==> src/rtl/dmem_dma_if.sv <==
// Control and memory-port bundle for the dmem_dma block-transfer engine.
// The engine takes the slave side; the CPU/memory side takes the master side.
interface dmem_dma_if #(
  parameter int AW = 8,
  parameter int DW = 8
);
  logic          start;
  logic          mode;
  logic [AW-1:0] src;
  logic [AW-1:0] dst;
  logic [AW:0]   len;
  logic [DW-1:0] fill_val;
  logic          abort;
  logic          busy;
  logic          done;
  logic          aborted;
  logic [AW-1:0] mem_a;
  logic [DW-1:0] mem_wd;
  logic          mem_we;
  logic [DW-1:0] mem_rd;

  modport slave (
    input  start, mode, src, dst, len,
    input  fill_val, abort, mem_rd,
    output busy, done, aborted,
    output mem_a, mem_wd, mem_we
  );

  modport master (
    output start, mode, src, dst, len,
    output fill_val, abort, mem_rd,
    input  busy, done, aborted,
    input  mem_a, mem_wd, mem_we
  );
endinterface

==> src/rtl/dmem_dma.sv <==
// Data-memory block engine: overlap-safe copy or constant fill
// of len bytes, driving the memory A/WD/WE port while busy.
module dmem_dma #(
  parameter int AW = 8,
  parameter int DW = 8
) (
  input logic       clk,
  input logic       rst,
  dmem_dma_if.slave bus
);
  typedef enum logic [2:0] {
    IDLE, RD, WR, FILL, FIN
  } state_t;

  localparam logic [AW-1:0] ONE  = AW'(1);
  localparam logic [AW:0]   CONE = (AW+1)'(1);

  state_t        state, nxt;
  logic [AW-1:0] sptr, dptr;
  logic [AW:0]   cnt;
  logic [DW-1:0] buf_q, fill_q;
  logic          desc, aborted_q;
  logic [AW-1:0] diff, lenm1, step;
  logic          desc_in, busy_s, last;

  // Destination starting inside the source window must be written top-down.
  assign diff    = bus.dst - bus.src;
  assign desc_in = (diff != '0) && ({1'b0, diff} < bus.len);
  assign lenm1   = bus.len[AW-1:0] - ONE;
  assign step    = desc ? '1 : ONE;
  assign busy_s  = (state == RD) || (state == WR) ||
                   (state == FILL);
  assign last    = (cnt == CONE);

  always_ff @(posedge clk) begin
    if (rst) begin
      state     <= IDLE;
      sptr      <= '0;
      dptr      <= '0;
      cnt       <= '0;
      buf_q     <= '0;
      fill_q    <= '0;
      desc      <= 1'b0;
      aborted_q <= 1'b0;
    end else begin
      state     <= nxt;
      aborted_q <= busy_s && bus.abort;
      unique case (state)
        IDLE: if (bus.start) begin
          cnt    <= bus.len;
          fill_q <= bus.fill_val;
          desc   <= desc_in && !bus.mode;
          if (desc_in && !bus.mode) begin
            sptr <= bus.src + lenm1;
            dptr <= bus.dst + lenm1;
          end else begin
            sptr <= bus.src;
            dptr <= bus.dst;
          end
        end
        RD: buf_q <= bus.mem_rd;
        WR: begin
          sptr <= sptr + step;
          dptr <= dptr + step;
          cnt  <= cnt - CONE;
        end
        FILL: begin
          dptr <= dptr + ONE;
          cnt  <= cnt - CONE;
        end
        default: ;
      endcase
    end
  end

  always_comb begin
    nxt = state;
    unique case (state)
      IDLE: if (bus.start) begin
        if (bus.len == '0) nxt = FIN;
        else if (bus.mode) nxt = FILL;
        else               nxt = RD;
      end
      RD:      nxt = WR;
      WR:      nxt = last ? FIN : RD;
      FILL:    nxt = last ? FIN : FILL;
      FIN:     nxt = IDLE;
      default: nxt = IDLE;
    endcase
    if (busy_s && bus.abort) nxt = IDLE;
  end

  always_comb begin
    bus.mem_a  = '0;
    bus.mem_wd = '0;
    bus.mem_we = 1'b0;
    unique case (state)
      RD: bus.mem_a = sptr;
      WR: begin
        bus.mem_a  = dptr;
        bus.mem_wd = buf_q;
        bus.mem_we = 1'b1;
      end
      FILL: begin
        bus.mem_a  = dptr;
        bus.mem_wd = fill_q;
        bus.mem_we = 1'b1;
      end
      default: ;
    endcase
    if (rst || bus.abort) bus.mem_we = 1'b0;
  end

  assign bus.busy    = busy_s;
  assign bus.done    = (state == FIN);
  assign bus.aborted = aborted_q;
endmodule

==> src/flat_wrapper.sv <==
// flat-port wrapper written by rule: the top's interface ports become plain ports
module dmem_dma_flat 
#(
  parameter int AW = 8,
  parameter int DW = 8
)
  (clk, rst, bus_start, bus_mode, bus_src, bus_dst, bus_len, bus_fill_val, bus_abort, bus_mem_rd, bus_busy, bus_done, bus_aborted, bus_mem_a, bus_mem_wd, bus_mem_we);
  dmem_dma_if #(.AW(AW), .DW(DW)) bus_i ();
  input logic clk;
  input logic rst;
  input wire logic [$bits(bus_i.start)-1:0] bus_start;
  input wire logic [$bits(bus_i.mode)-1:0] bus_mode;
  input wire logic [$bits(bus_i.src)-1:0] bus_src;
  input wire logic [$bits(bus_i.dst)-1:0] bus_dst;
  input wire logic [$bits(bus_i.len)-1:0] bus_len;
  input wire logic [$bits(bus_i.fill_val)-1:0] bus_fill_val;
  input wire logic [$bits(bus_i.abort)-1:0] bus_abort;
  input wire logic [$bits(bus_i.mem_rd)-1:0] bus_mem_rd;
  output wire logic [$bits(bus_i.busy)-1:0] bus_busy;
  output wire logic [$bits(bus_i.done)-1:0] bus_done;
  output wire logic [$bits(bus_i.aborted)-1:0] bus_aborted;
  output wire logic [$bits(bus_i.mem_a)-1:0] bus_mem_a;
  output wire logic [$bits(bus_i.mem_wd)-1:0] bus_mem_wd;
  output wire logic [$bits(bus_i.mem_we)-1:0] bus_mem_we;
  assign bus_i.start = bus_start;
  assign bus_i.mode = bus_mode;
  assign bus_i.src = bus_src;
  assign bus_i.dst = bus_dst;
  assign bus_i.len = bus_len;
  assign bus_i.fill_val = bus_fill_val;
  assign bus_i.abort = bus_abort;
  assign bus_i.mem_rd = bus_mem_rd;
  assign bus_busy = bus_i.busy;
  assign bus_done = bus_i.done;
  assign bus_aborted = bus_i.aborted;
  assign bus_mem_a = bus_i.mem_a;
  assign bus_mem_wd = bus_i.mem_wd;
  assign bus_mem_we = bus_i.mem_we;
  dmem_dma #(.AW(AW), .DW(DW)) u_core (.clk(clk), .rst(rst), .bus(bus_i));
endmodule
==> config.mk <==
export PLATFORM = ihp-sg13g2
export DESIGN_NAME = dmem_dma_flat
export DESIGN_NICKNAME = d
export VERILOG_FILES = /design/src/rtl/dmem_dma_if.sv /design/src/rtl/dmem_dma.sv /design/src/flat_wrapper.sv
export SDC_FILE = /design/constraint.sdc
export NUM_CORES = 1
export LEC_CHECK = 0
export ABC_AREA = 1
export BUFFER_PORTS_ARGS = -buffer_cell sg13g2_buf_2
export CAP_MARGIN = 20
export CORE_MARGIN = 30
export CORE_UTILIZATION = 54
export DETAILED_ROUTE_END_ITERATION = 8
export GPL_TIMING_DRIVEN = 0
export PLACE_DENSITY = 0.79
export SYNTH_ARGS = -nofsm -noshare
export SYNTH_HDL_FRONTEND = slang
export SYNTH_SLANG_ARGS = --single-unit
==> constraint.sdc <==
create_clock -name clk -period 1.8 [get_ports clk]
set_clock_uncertainty 0.2 [all_clocks]
set_input_delay 0.18 -clock clk [delete_from_list [all_inputs] [get_ports clk]]
set_output_delay 0.18 -clock clk [all_outputs]
set_load 0.005 [all_outputs]
; After elaboration in Yosys (flattened, before gate mapping)
; Index checks and enable logic that the tools add are counted.
[classes]
add_sub_neg = 8
order_cmp = 1
n_eq_ne = 6
mux = 19
n_reduce_logical = 19
[op_table]
columns = cell, count
row1 = $pmux W8 S2, 3
row2 = $mux W8, 5
row3 = $add A8 B8 Y8, 4
row4 = $pmux W8 S3, 1
row5 = $pmux W9 S2, 1
row6 = $mux W3, 4
row7 = $pmux W3 S4, 1
row8 = $eq A9 B1 Y1 const B, 1
row9 = $logic_not A9 Y1, 1
row10 = $lt A8 B9 Y1, 1
row11 = $mux W9, 1
row12 = $sub A9 B1 Y9 const B, 1
row13 = $add A8 B1 Y8 const B, 1
row14 = $reduce_and A2 Y1, 4
row15 = $reduce_bool A8 Y1, 1
row16 = $sub A8 B1 Y8 const B, 1
row17 = $sub A8 B8 Y8, 1
row18 = $eq A3 B2 Y1 const B, 2
row19 = $reduce_bool A2 Y1, 2
row20 = $reduce_or A2 Y1, 2
row21 = $eq A3 B1 Y1 const B, 1
row22 = $eq A3 B3 Y1 const B, 1
row23 = $logic_and A1 B1 Y1, 3
row24 = $logic_not A3 Y1, 1
row25 = other kinds (6), 9
[totals]
register_bits = 46
output_inout_bits = 20
word_cells = 61

; Logic depth before layout (Yosys ltp)
; Gate-level depths: netlist of run 1.
[depth]
ltp_word = 7
depth_mapped = 24
depth_no_buf = 24

; Worst setup path after synthesis of run 1
; No wires, ideal clock.
[synth_timing]
path_kind = reg2reg
from = reg u_core.state[1]
to = reg u_core.dptr[7]
setup_ns = 0.123
arrival_ns = 1.572
setup_slack_ns = -0.095
stages_incl_launch_ff = 21
path_cell_list = dfrbpq_1 inv_4 nor2_2 buf_8 nand2_2 buf_8 nand2_2 buf_8 xor2_1 nor2b_2 a21oi_2 nand2_2 nand3_1 o21ai_1 a21oi_2 nor2_2 a21oi_2 a21oi_2 xor2_1 a21oi_2 a21oi_1
[synth_between]
elab_chain_len = 3
[synth_lines]
columns = element, line
row1 = start: declaration, dmem_dma.sv:18  ; state_t state, nxt;
row2 = start signal: assignment, dmem_dma.sv:46  ; state <= nxt;
row3 = $eq A3 B2 Y1 / $logic_not A3 Y1 (equally long branches), dmem_dma.sv:48  ; unique case (state)
row4 = $reduce_bool A3 Y1 (no source line) / $ne A2 B2 Y1 (equally long branches), -
row5 = $reduce_and A2 Y1 (no source line), -
row6 = end signal: assignment, dmem_dma.sv:55  ; dptr <= bus.dst + lenm1;
row7 = end signal: assignment, dmem_dma.sv:58  ; dptr <= bus.dst;
row8 = end signal: assignment, dmem_dma.sv:64  ; dptr <= dptr + step;
row9 = end: declaration, dmem_dma.sv:19  ; logic [AW-1:0] sptr, dptr;
; Several ways; a longest one is shown, not always the timed one.
; A chain may end at the register's enable or synchronous reset.

; Final worst setup path of run 1
; Ends and elaborated chain as after synthesis.

==> metrics.csv, run 1 <==
stage,metric,value,unit
routing,WL Metal3,8610,um
power,Psw,1.39,mW
timing,Worst slew margin,89.3,%
critical_path,crit path kind,register to register,
cts,maximum root-to-sink buffer count,2,
floorplan,core area,0.0132,mm2
floorplan,Die ar.,0.0312,mm2
synthesis,Compound-Gate Fraction of Synth Area,23.0,%
power,Peak VDD IR,6510,uV
power,Power Density,389,mW/mm2
synthesis,Post-synth top cells,"a21oi_1, inv_1, nand2_1",
critical_path,CP Launch Type,register,
synthesis,"Primary FF master, synth",dfrbpq_1,
timing,Final Hold Viols,0,
cts,worst skew pair latency,240,ps
power,Logic pwr share,44.8,%
critical_path,Critical-path top delay cell,dfrbpq_2,
critical_path,element type at the critical path end,register,
synthesis,synth warn,1,
synthesis,post-synthesis simple-gate area fraction,25.6,%
timing,worst slew pin tran,269,ps
synthesis,mux contribution to synthesized area,0,%
synthesis,Synth area leaders,"dfrbpq_1, a21oi_1, o21ai_1",
routing,via/cell ratio,6.03,
grt,largest net degree at the start of global routing,9,
synthesis,area share of the leading cell type in the synthesized netlist,30.7,%
power,Net Sw Frac,34.1,%
synthesis,Post-Syn Area,0.00735,mm2
cells_and_area,post-layout util,79.4,%
cts,H-tree levels,3,
timing,max-fanout violation count,0,
floorplan,tap cells,0,
place,post-placement cell area,0.00842,mm2
routing,Post-DRT Antenna Nets,0,
critical_path,crit path DAT,1990,ps
power,static leakage,252,nW
routing,via count,5428,
timing,RSZ-0062 raised after global routing,true,
critical_path,Worst EP required,1710,ps
place,gp weighted congestion,0.517,
synthesis,"count leader, synth",a21oi_1,
place,Port Buffers,64,
floorplan,Die Height,177,um
timing,fmax,482,MHz
cts,CTS tree,done,
synthesis,Yosys top cell by area,dfrbpq_1,
synthesis,xor-xnor portion of the synthesized cell area,9.87,%
routing,1st-iter DRT viols,463,
routing,Metal2 wire length,11200,um
timing,Setup-failing EPs final,21,
floorplan,site row count,30,
timing,final period utilization,115,%
status,failing checks,setup timing,
job,max-cap violations,0,
floorplan,I/O pins,66,
timing,setup ws final,-274,ps
critical_path,Critical Path Max Stage Delay,210,ps
cells_and_area,Finished Cell Area,0.0105,mm2
cts,Clock Sinks,46,
power,sequential power share,43.5,%
synthesis,number of synthesized register bits,46,
cells_and_area,area grow syn2layout,42.3,%
grt,Total GRT Usage,8.99,%
routing,DRC,0,
power,Int Power,2.68,mW
grt,vias in the first global route,4941,
cells_and_area,share of cells above drive strength 1,24.2,%
status,outcome,finished with violations,
hold_path,hold crit path type,input port to register,
grt,total grt overflow,0,
power,Clock power frac,11.7,%
routing,Metal4 Wirelength,2420,um
critical_path,critical path peak fanout,4,
place,hpwl dp,14400,um
critical_path,crit-path cells,inv_4 -> nor2_2 -> nand2_2 -> buf_8 -> nand2_2 -> buf_16 -> xor2_1 -> nor2b_2 -> a21oi_2 -> nand2_2 -> nand3_1 -> o21ai_1 -> a21oi_2 -> nor2_2 -> a21oi_2 -> a21oi_2 -> xor2_1 -> a21oi_2 -> a21oi_1,
synthesis,post-synthesis cell count,618,
critical_path,cell mode on critical path,a21oi_2,
cts,CTS root buf,buf_4,
synthesis,largest family of logic cells by synthesized area,simple AND/OR/NAND/NOR gates,
cells_and_area,# diodes,0,
cts,"Clk pin slew, worst setup/hold paths",50,ps
synthesis,Post-Syn Area per Cell,11.9,um2
cells_and_area,Nets,941,
cts,total CTS buffers,9,
synthesis,Netlist cell types,32,
routing,drt wl/cell,24.7,um
floorplan,starting density of the core,55.8,%
timing,Final Max Tran Viols,0,
floorplan,width of the die,177,um
routing,final WL,22200,um
grt,first-pass GRT wire length,32300,um
synthesis,sequential fraction of the synthesis area,30.7,%
grt,initial antenna violation count,0,
routing,DR pass1 iterations,5,
timing,post-layout min period,2070,ps
what timing repair did:
action	CTS	global route
setup buffers	111	33
endpoints found under the setup margin	41	43
resized for setup	75	60
hold buffers	19	0
pin swaps	36	40
gates cloned	0	0
endpoints found under the hold margin	20	0
stage by stage:
| stage | hold slack (ps) | setup TNS (ps) | std cells | worst slack, ps | total power, mW |
|---|---|---|---|---|---|
| final | 13.3 | -3080 | 900 | -274 | 4.07 |
| after global routing | 5.86 | -5380 | 900 | -383 | 4.28 |
| after CTS | 5.71 | -1770 | 881 | -182 | 3.82 |
| after detailed placement | 77.8 | -11200 | 748 | -923 | 3.02 |
| after global placement | 76.4 | -4930 | 727 | -327 | 2.93 |
| after floorplan | 66.1 | -117 | 663 | -86.1 | 2.65 |
placed cells by master, fill, tap and decap left out, drive strengths merged:
cell	netlist	routed
nand2	96	96
xor2	14	14
dfrbpq	46	46
nor2b	4	4
and2	5	5
buf	23	239
xnor2	36	36
nand4	5	5
nor2	59	59
a21o	3	3
a21oi	98	98
nor3	6	6
o21ai	77	77
a221oi	1	1
a22oi	1	1
tiehi	1	46
inv	93	95
dlygate4sd3	0	19
nand3	28	28
nor4	1	1
or2	1	1
nand2b	20	20
final timing paths:
path,start,end,slack (ps),cells after the start
hold reg to reg,u_core.buf_q[1],u_core.buf_q[1],90,2
setup / recovery,u_core.state[1],u_core.dptr[7],-270,19
hold / removal,bus_len[0],u_core.cnt[0],10,3
setup reg to reg,u_core.state[1],u_core.dptr[7],-270,19
metal layers:
layer / GRT usage [%] / vias up / part of all wire, %
Metal5: 0 / - / 0
Metal4: 0.845 / 0 / 11
Metal3: 12.5 / 416 / 39
Metal2: 23.9 / 2466 / 50
Metal1: - / 2546 / -
layout make-up:
cell class	count	area [um2]
sequential	46	2260
clock inverter	2	10.9
buffer	19	236
clock buffer	14	167
timing repair buffer	225	2320
tie	46	334
inverter	93	573
multi-input combinational	455	4560
fill	558	2710
cells by family after synthesis:
logic type | count (synthesis)
AO/OA/AOI/OAI | 180
XOR/XNOR | 50
buffers and inverters | 116
flip-flops | 46
other | 1
AND/OR/NAND/NOR | 225
power by group through the flow:
stage / Combinational, mW / Sequential (mW) / Clock [mW]
final: 1.82 / 1.77 / 0.476
after global routing: 1.97 / 1.79 / 0.521
after CTS: 1.58 / 1.76 / 0.480
after floorplan: 0.894 / 1.75 / 0
after detailed placement: 1.24 / 1.78 / 0
after global placement: 1.16 / 1.77 / 0
sequential cells by signal (all words and copies together) (netlist names):
signal and count:
u_core.fill_q 8, u_core.desc 1, u_core.cnt 9, u_core.sptr 8, u_core.bus.aborted 1, u_core.buf_q 8, u_core.state 3, u_core.dptr 8
critical path: cells and delay by family, from the launching register on:
kind / cells / cell delay, ps
buf+inv: 3 / 210
xor+xnor: 2 / 250
flops: 1 / 210
compound gates: 7 / 600
simple gates: 7 / 500
(Power assumes the default switching activity.)
==> inputs of run 2 (changes only) <==
--- a/config.mk
+++ b/config.mk
@@ -13,6 +13,7 @@
 export DETAILED_ROUTE_END_ITERATION = 8
 export GPL_TIMING_DRIVEN = 0
 export PLACE_DENSITY = 0.79
+export RECOVER_POWER = 50
 export SYNTH_ARGS = -nofsm -noshare
 export SYNTH_HDL_FRONTEND = slang
 export SYNTH_SLANG_ARGS = --single-unit
==> run 2 against run 1 <==
Against the previous run: register-to-register slack hardly changed; highest routed layer unchanged; total power hardly changed; the run still ends with setup timing unresolved; design area hardly changed; largest power group unchanged; critical path depth stayed put.
==> metrics.csv, run 2 (synthesized netlist as in run 1, its figures left out) <==
stage,metric,value,unit,change
grt,Total GRT Usage,8.99,%,unchanged
floorplan,width of the die,177,um,unchanged
hold_path,hold crit path type,input port to register,,
timing,Final Hold Viols,0,,unchanged
timing,max-fanout violation count,0,,unchanged
power,static leakage,252,nW,about the same
cells_and_area,share of cells above drive strength 1,24.1,%,-0.11 points
place,dpl cells,748,,unchanged
timing,fmax,482,MHz,about the same
cells_and_area,# diodes,0,,unchanged
routing,DR pass1 iterations,6,,+1
place,hpwl dp,14400,um,unchanged
floorplan,core area,0.0132,mm2,unchanged
cells_and_area,"most common cell after layout, fill and taps aside",buf_1,,
place,pre-CTS setup slack,-923,ps,unchanged
cts,CTS root buf,buf_4,,
cts,total CTS buffers,9,,unchanged
cells_and_area,most used cells in the layout excluding fill and tap cells,"buf_1, inv_1, o21ai_1, buf_2, a21oi_1",,
routing,top sig layer,Metal4,,
status,failing checks,setup timing,,
timing,Worst slew margin,89.2,%,about the same
job,max-cap violations,0,,unchanged
grt,vias in the first global route,4941,,unchanged
grt,first-pass GRT wire length,32300,um,unchanged
routing,final WL,22200,um,about the same
routing,WL Metal3,8600,um,-0.13%
timing,Final Max Tran Viols,0,,unchanged
floorplan,tap cells,0,,unchanged
critical_path,crit path DAT,1990,ps,about the same
routing,DRC,0,,unchanged
cts,maximum root-to-sink buffer count,2,,unchanged
cts,H-tree levels,3,,unchanged
floorplan,starting density of the core,55.8,%,unchanged
routing,Post-DRT Antenna Nets,0,,unchanged
routing,1st-iter DRT viols,463,,unchanged
grt,total grt overflow,0,,unchanged
cells_and_area,Largest register FFs,9,,unchanged
timing,setup ws final,-273,ps,+1.56 ps
floorplan,Die Height,177,um,unchanged
grt,initial antenna violation count,0,,unchanged
timing,worst slew pin tran,270,ps,+0.151 ps
critical_path,Worst EP required,1710,ps,about the same
routing,drt wl/cell,24.7,um,about the same
power,Total Power,4.07,mW,about the same
critical_path,critical path peak fanout,4,,unchanged
place,gp weighted congestion,0.517,,unchanged
power,Power Density,390,mW/mm2,about the same
timing,final period utilization,115,%,about the same
power,Peak VDD IR,6530,uV,+0.27%
critical_path,crit path kind,register to register,,
routing,Metal2 wire length,11200,um,+0.13%
critical_path,element type at the critical path end,register,,
routing,via count,5436,,+0.15%
cells_and_area,area grow syn2layout,42.2,%,about the same
floorplan,site row count,30,,unchanged
cts,Clock Sinks,46,,unchanged
cells_and_area,Reg with most FFs,u_core.cnt,,
critical_path,CP Launch Type,register,,
floorplan,Die ar.,0.0312,mm2,unchanged
cts,worst skew pair latency,240,ps,about the same
timing,post-layout min period,2070,ps,-1.56 ps
cells_and_area,Final Non-Filler Cells,900,,unchanged
status,outcome,finished with violations,,
timing,Setup-failing EPs final,21,,unchanged
routing,via/cell ratio,6.04,,+0.15%
grt,largest net degree at the start of global routing,9,,unchanged
cells_and_area,Nets,941,,unchanged
place,Port Buffers,64,,unchanged
floorplan,I/O pins,66,,unchanged
routing,Metal4 Wirelength,2400,um,-0.75%
timing,RSZ-0062 raised after global routing,true,,
cts,CTS tree,done,,
cts,"Clk pin slew, worst setup/hold paths",50,ps,about the same
## run 2: per-layer routing
layer	vias to the layer above	global-route usage [%]
Metal5	-	0
Metal4	0	0.845
Metal3	416	12.5
Metal2	2472	23.9
Metal1	2548	-
## run 2: where the power goes
group	internal, mW	switching (mW)	total [mW]
Sequential	1.66	0.110	1.77
Combinational	0.801	1.02	1.82
Clock	0.219	0.258	0.477
## run 2: repair_timing
action                     CTS  global route
setup endpoints to repair   41            43
setup buffers              111            33
pin swaps                   36            40
hold endpoints to repair    20             0
resized for setup           75            60
hold buffers                19             0
## run 2: path summary, 6_finish.rpt
path	from	to	slack (ps)	depth (start not counted)
max	u_core.state[1]	u_core.dptr[7]	-270	19
min reg2reg	u_core.buf_q[1]	u_core.buf_q[1]	90	2
min	bus_len[0]	u_core.cnt[0]	10	3
max reg2reg	u_core.state[1]	u_core.dptr[7]	-270	19
## run 2: stage by stage
stage                     TNS [ps]  util, %  hold WS (ps)  cell area, um2
after global placement       -4930     62.8          76.4            8270
after CTS                    -1770     76.5          5.71           10100
after floorplan               -117        -          66.1            7690
final                        -3080     79.4          13.5           10500
after global routing         -5380     79.4          5.86           10500
after detailed placement    -11200     63.9          77.8            8420
## run 2: worst max-delay path: stages (launching register included)
cell,delay [ps]
dfrbpq_2,210
inv_4,30
nor2_2,90
nand2_2,100
buf_8,100
nand2_2,60
buf_16,80
xor2_1,150
nor2b_2,60
a21oi_2,80
nand2_2,70
nand3_1,50
o21ai_1,90
a21oi_2,120
nor2_2,70
a21oi_2,90
a21oi_2,80
xor2_1,100
a21oi_2,70
a21oi_1,60
## run 2: area by class of cell
type | instances | area, um2
clock inverters | 2 | 10.9
fillers | 559 | 2720
plain buffers | 19 | 236
flip-flops and latches | 46 | 2260
clock buffers | 14 | 167
multi-input cells | 455 | 4560
inverters | 93 | 573
tie cells | 46 | 334
repair buffers | 225 | 2320
==> inputs of run 3 (changes only) <==
--- a/config.mk
+++ b/config.mk
@@ -12,7 +12,7 @@
 export CORE_UTILIZATION = 54
 export DETAILED_ROUTE_END_ITERATION = 8
 export GPL_TIMING_DRIVEN = 0
-export PLACE_DENSITY = 0.79
+export PLACE_DENSITY = 0.76
 export RECOVER_POWER = 50
 export SYNTH_ARGS = -nofsm -noshare
 export SYNTH_HDL_FRONTEND = slang
==> constraint.sdc (replaced) <==
create_clock -name clk -period 2.2 [get_ports clk]
set_clock_uncertainty 0.2 [all_clocks]
set_input_delay 0.22 -clock clk [delete_from_list [all_inputs] [get_ports clk]]
set_output_delay 0.22 -clock clk [all_outputs]
set_load 0.005 [all_outputs]
==> run 3 against run 2 <==
Against the previous run: the flow now finishes without violations; register-to-register slack improved by 350 ps; worst hold slack improved by 26 ps; fmax fell by 2.5%; via count fell by 17%; first-iteration DRC count fell by 49%; sequential power fell by 19%; cell count fell by 10%; non-clock buffer count fell by 88; critical endpoint unchanged; largest cell class unchanged.
==> metrics.csv, run 3 (synthesized netlist as in run 1, its figures left out) <==
stage,metric,value,unit,change
critical_path,Critical Path Sink,u_core.dptr[7],,
grt,Total GRT Usage,7.72,%,-1.3 points
cells_and_area,# diodes,0,,unchanged
cells_and_area,post-layout util,69.6,%,-9.8 points
job,max-cap violations,0,,unchanged
critical_path,r2r worst-path depth,21,,+2
cells_and_area,Largest register FFs,9,,unchanged
timing,Setup-failing EPs final,0,,-100%
critical_path,Critical Path Max Stage Delay,200,ps,about the same
cts,CTS tree,done,,
floorplan,site row count,30,,unchanged
power,static leakage,297,nW,+18%
cells_and_area,area grow syn2layout,24.7,%,
routing,WL Metal3,7320,um,-15%
routing,Post-DRT Antenna Nets,0,,unchanged
floorplan,I/O pins,66,,unchanged
timing,fmax,470,MHz,-2.5%
routing,via count,4538,,-17%
routing,Metal2 wire length,9560,um,-15%
critical_path,"Buf+Inv Stages, Crit Path",5,,+2
timing,worst slew pin tran,264,ps,-6.02 ps
routing,final WL,18000,um,-19%
timing,TNS Setup,0,ps,+3080 ps
critical_path,critical path peak fanout,8,,+4
timing,Final Max Tran Viols,0,,unchanged
critical_path,"CP delay by family, top",compound AO/OA/AOI/OAI gates,,
timing,Final Hold Viols,0,,unchanged
floorplan,core area,0.0132,mm2,unchanged
place,hpwl dp,14300,um,-0.40%
cells_and_area,Reg with most FFs,u_core.cnt,,
critical_path,Critical R2R Launch,u_core.state[1],,
critical_path,cell mode on critical path,a21oi_2,,
routing,DR pass1 iterations,4,,-2
hold_path,hold depth,3,,unchanged
timing,max-fanout violation count,0,,unchanged
timing,RSZ-0062 raised after global routing,true,,
routing,via/cell ratio,5.62,,-6.9%
cts,"Clk pin slew, worst setup/hold paths",50,ps,about the same
cts,total CTS buffers,9,,unchanged
critical_path,element type at the critical path end,register,,
grt,total grt overflow,0,,unchanged
critical_path,R2R Setup Slk,70,ps,+350 ps
critical_path,Reg2Reg Capture Point,u_core.dptr[7],,
critical_path,CP Launch Type,register,,
critical_path,Critical-path top delay cell,dfrbpq_2,,
floorplan,tap cells,0,,unchanged
timing,setup ws final,73.5,ps,+346 ps
cts,Clock Sinks,46,,unchanged
routing,DRC,0,,unchanged
cells_and_area,most used cells in the layout excluding fill and tap cells,"inv_1, a21oi_1, nand2_1, o21ai_1, buf_2",,
timing,Worst slew margin,89.5,%,+0.24 points
hold_path,hold crit path type,input port to register,,
power,Power Density,316,mW/mm2,-19%
place,gp weighted congestion,0.524,,+1.3%
critical_path,crit path kind,register to register,,
critical_path,crit path from,u_core.state[1],,
critical_path,crit path DAT,2040,ps,+50 ps
grt,first-pass GRT wire length,27800,um,-14%
timing,post-layout min period,2130,ps,+53.6 ps
place,pre-CTS setup slack,-583,ps,+340 ps
critical_path,Worst EP required,2110,ps,+400 ps
cts,maximum root-to-sink buffer count,2,,unchanged
floorplan,starting density of the core,55.8,%,unchanged
critical_path,Crit. path cell count,21,,+2
cells_and_area,share of cells above drive strength 1,16.6,%,-7.5 points
power,Peak VDD IR,5800,uV,-11%
status,outcome,"complete, no violations",,
routing,drt wl/cell,22.3,um,-9.8%
cts,worst skew pair latency,230,ps,about the same
floorplan,Die ar.,0.0312,mm2,unchanged
cts,CTS root buf,buf_4,,
grt,initial antenna violation count,0,,unchanged
grt,largest net degree at the start of global routing,9,,unchanged
cells_and_area,Finished Cell Area,0.00917,mm2,-12%
floorplan,Die Height,177,um,unchanged
routing,Metal4 Wirelength,1100,um,-54%
routing,1st-iter DRT viols,236,,-49%
grt,vias in the first global route,4440,,-10%
cts,H-tree levels,3,,unchanged
floorplan,width of the die,177,um,unchanged
critical_path,crit-path cells,inv_4 -> nor2_2 -> nand2_2 -> buf_8 -> buf_16 -> nand2_2 -> buf_8 -> buf_16 -> xor2_1 -> nor2b_2 -> a21oi_2 -> nand2_2 -> nand3_1 -> o21ai_1 -> a21oi_2 -> nor2_2 -> a21oi_2 -> a21oi_2 -> xor2_1 -> a21oi_2 -> a21oi_1,,
cells_and_area,Nets,853,,-9.4%
place,Port Buffers,64,,unchanged
cells_and_area,"most common cell after layout, fill and taps aside",inv_1,,
timing,final period utilization,96.7,%,-19 points
place,post-placement cell area,0.00841,mm2,about the same
run 3: tightest hold or removal path: stages:
cell and delay [ps]:
buf_2 50, buf_1 120, a21oi_2 40
run 3: layout make-up:
class                      instances  area (um2)
clock inverter                     2        10.9
inverter                          93         535
clock buffer                       9         131
fill                             699        4010
multi-input combinational        455        4320
buffer                            22         230
tie                               46         334
timing repair buffer             134        1340
sequential                        46        2260
run 3: layer usage:
| layer | GRT usage (%) | vias to the layer above | share of wire [%] |
|---|---|---|---|
| Metal1 | - | 2354 | - |
| Metal2 | 19.9 | 2031 | 53 |
| Metal3 | 11.5 | 153 | 41 |
| Metal4 | 0.458 | 0 | 6.1 |
| Metal5 | 0 | - | 0 |
run 3: worst min-delay path by stage:
stage,startpoint,endpoint,slack [ps]
5_1_grt,rst,u_core.sptr[6],30
3_5_place_dp,u_core.buf_q[5],u_core.buf_q[5],80
6_report,rst,u_core.sptr[6],40
3_3_place_gp,u_core.buf_q[0],u_core.buf_q[0],80
2_1_floorplan,u_core.buf_q[0],u_core.buf_q[0],70
4_1_cts,bus_dst[6],u_core.dptr[6],30
run 3: timing repair:
action | 4_1_cts | 5_1_grt
hold buffers | 18 | 0
setup endpoints to repair | 12 | 24
pin swaps | 4 | 14
endpoints found under the hold margin | 18 | 0
gates resized for setup | 11 | 13
setup buffers | 8 | 24
run 3: metrics by stage:
| step | std cells | hold slack, ps | total power [mW] |
|---|---|---|---|
| finish | 807 | 39.6 | 2.90 |
| detailed placement | 748 | 81.9 | 2.47 |
| global route | 807 | 25.1 | 3.09 |
| floorplan | 663 | 66.1 | 2.16 |
| global placement | 727 | 75.4 | 2.40 |
| CTS | 784 | 28.5 | 2.85 |
run 3: power by group:
group	internal, mW	switching [mW]
combinational	0.449	0.662
clock	0.153	0.194
sequential	1.36	0.0818
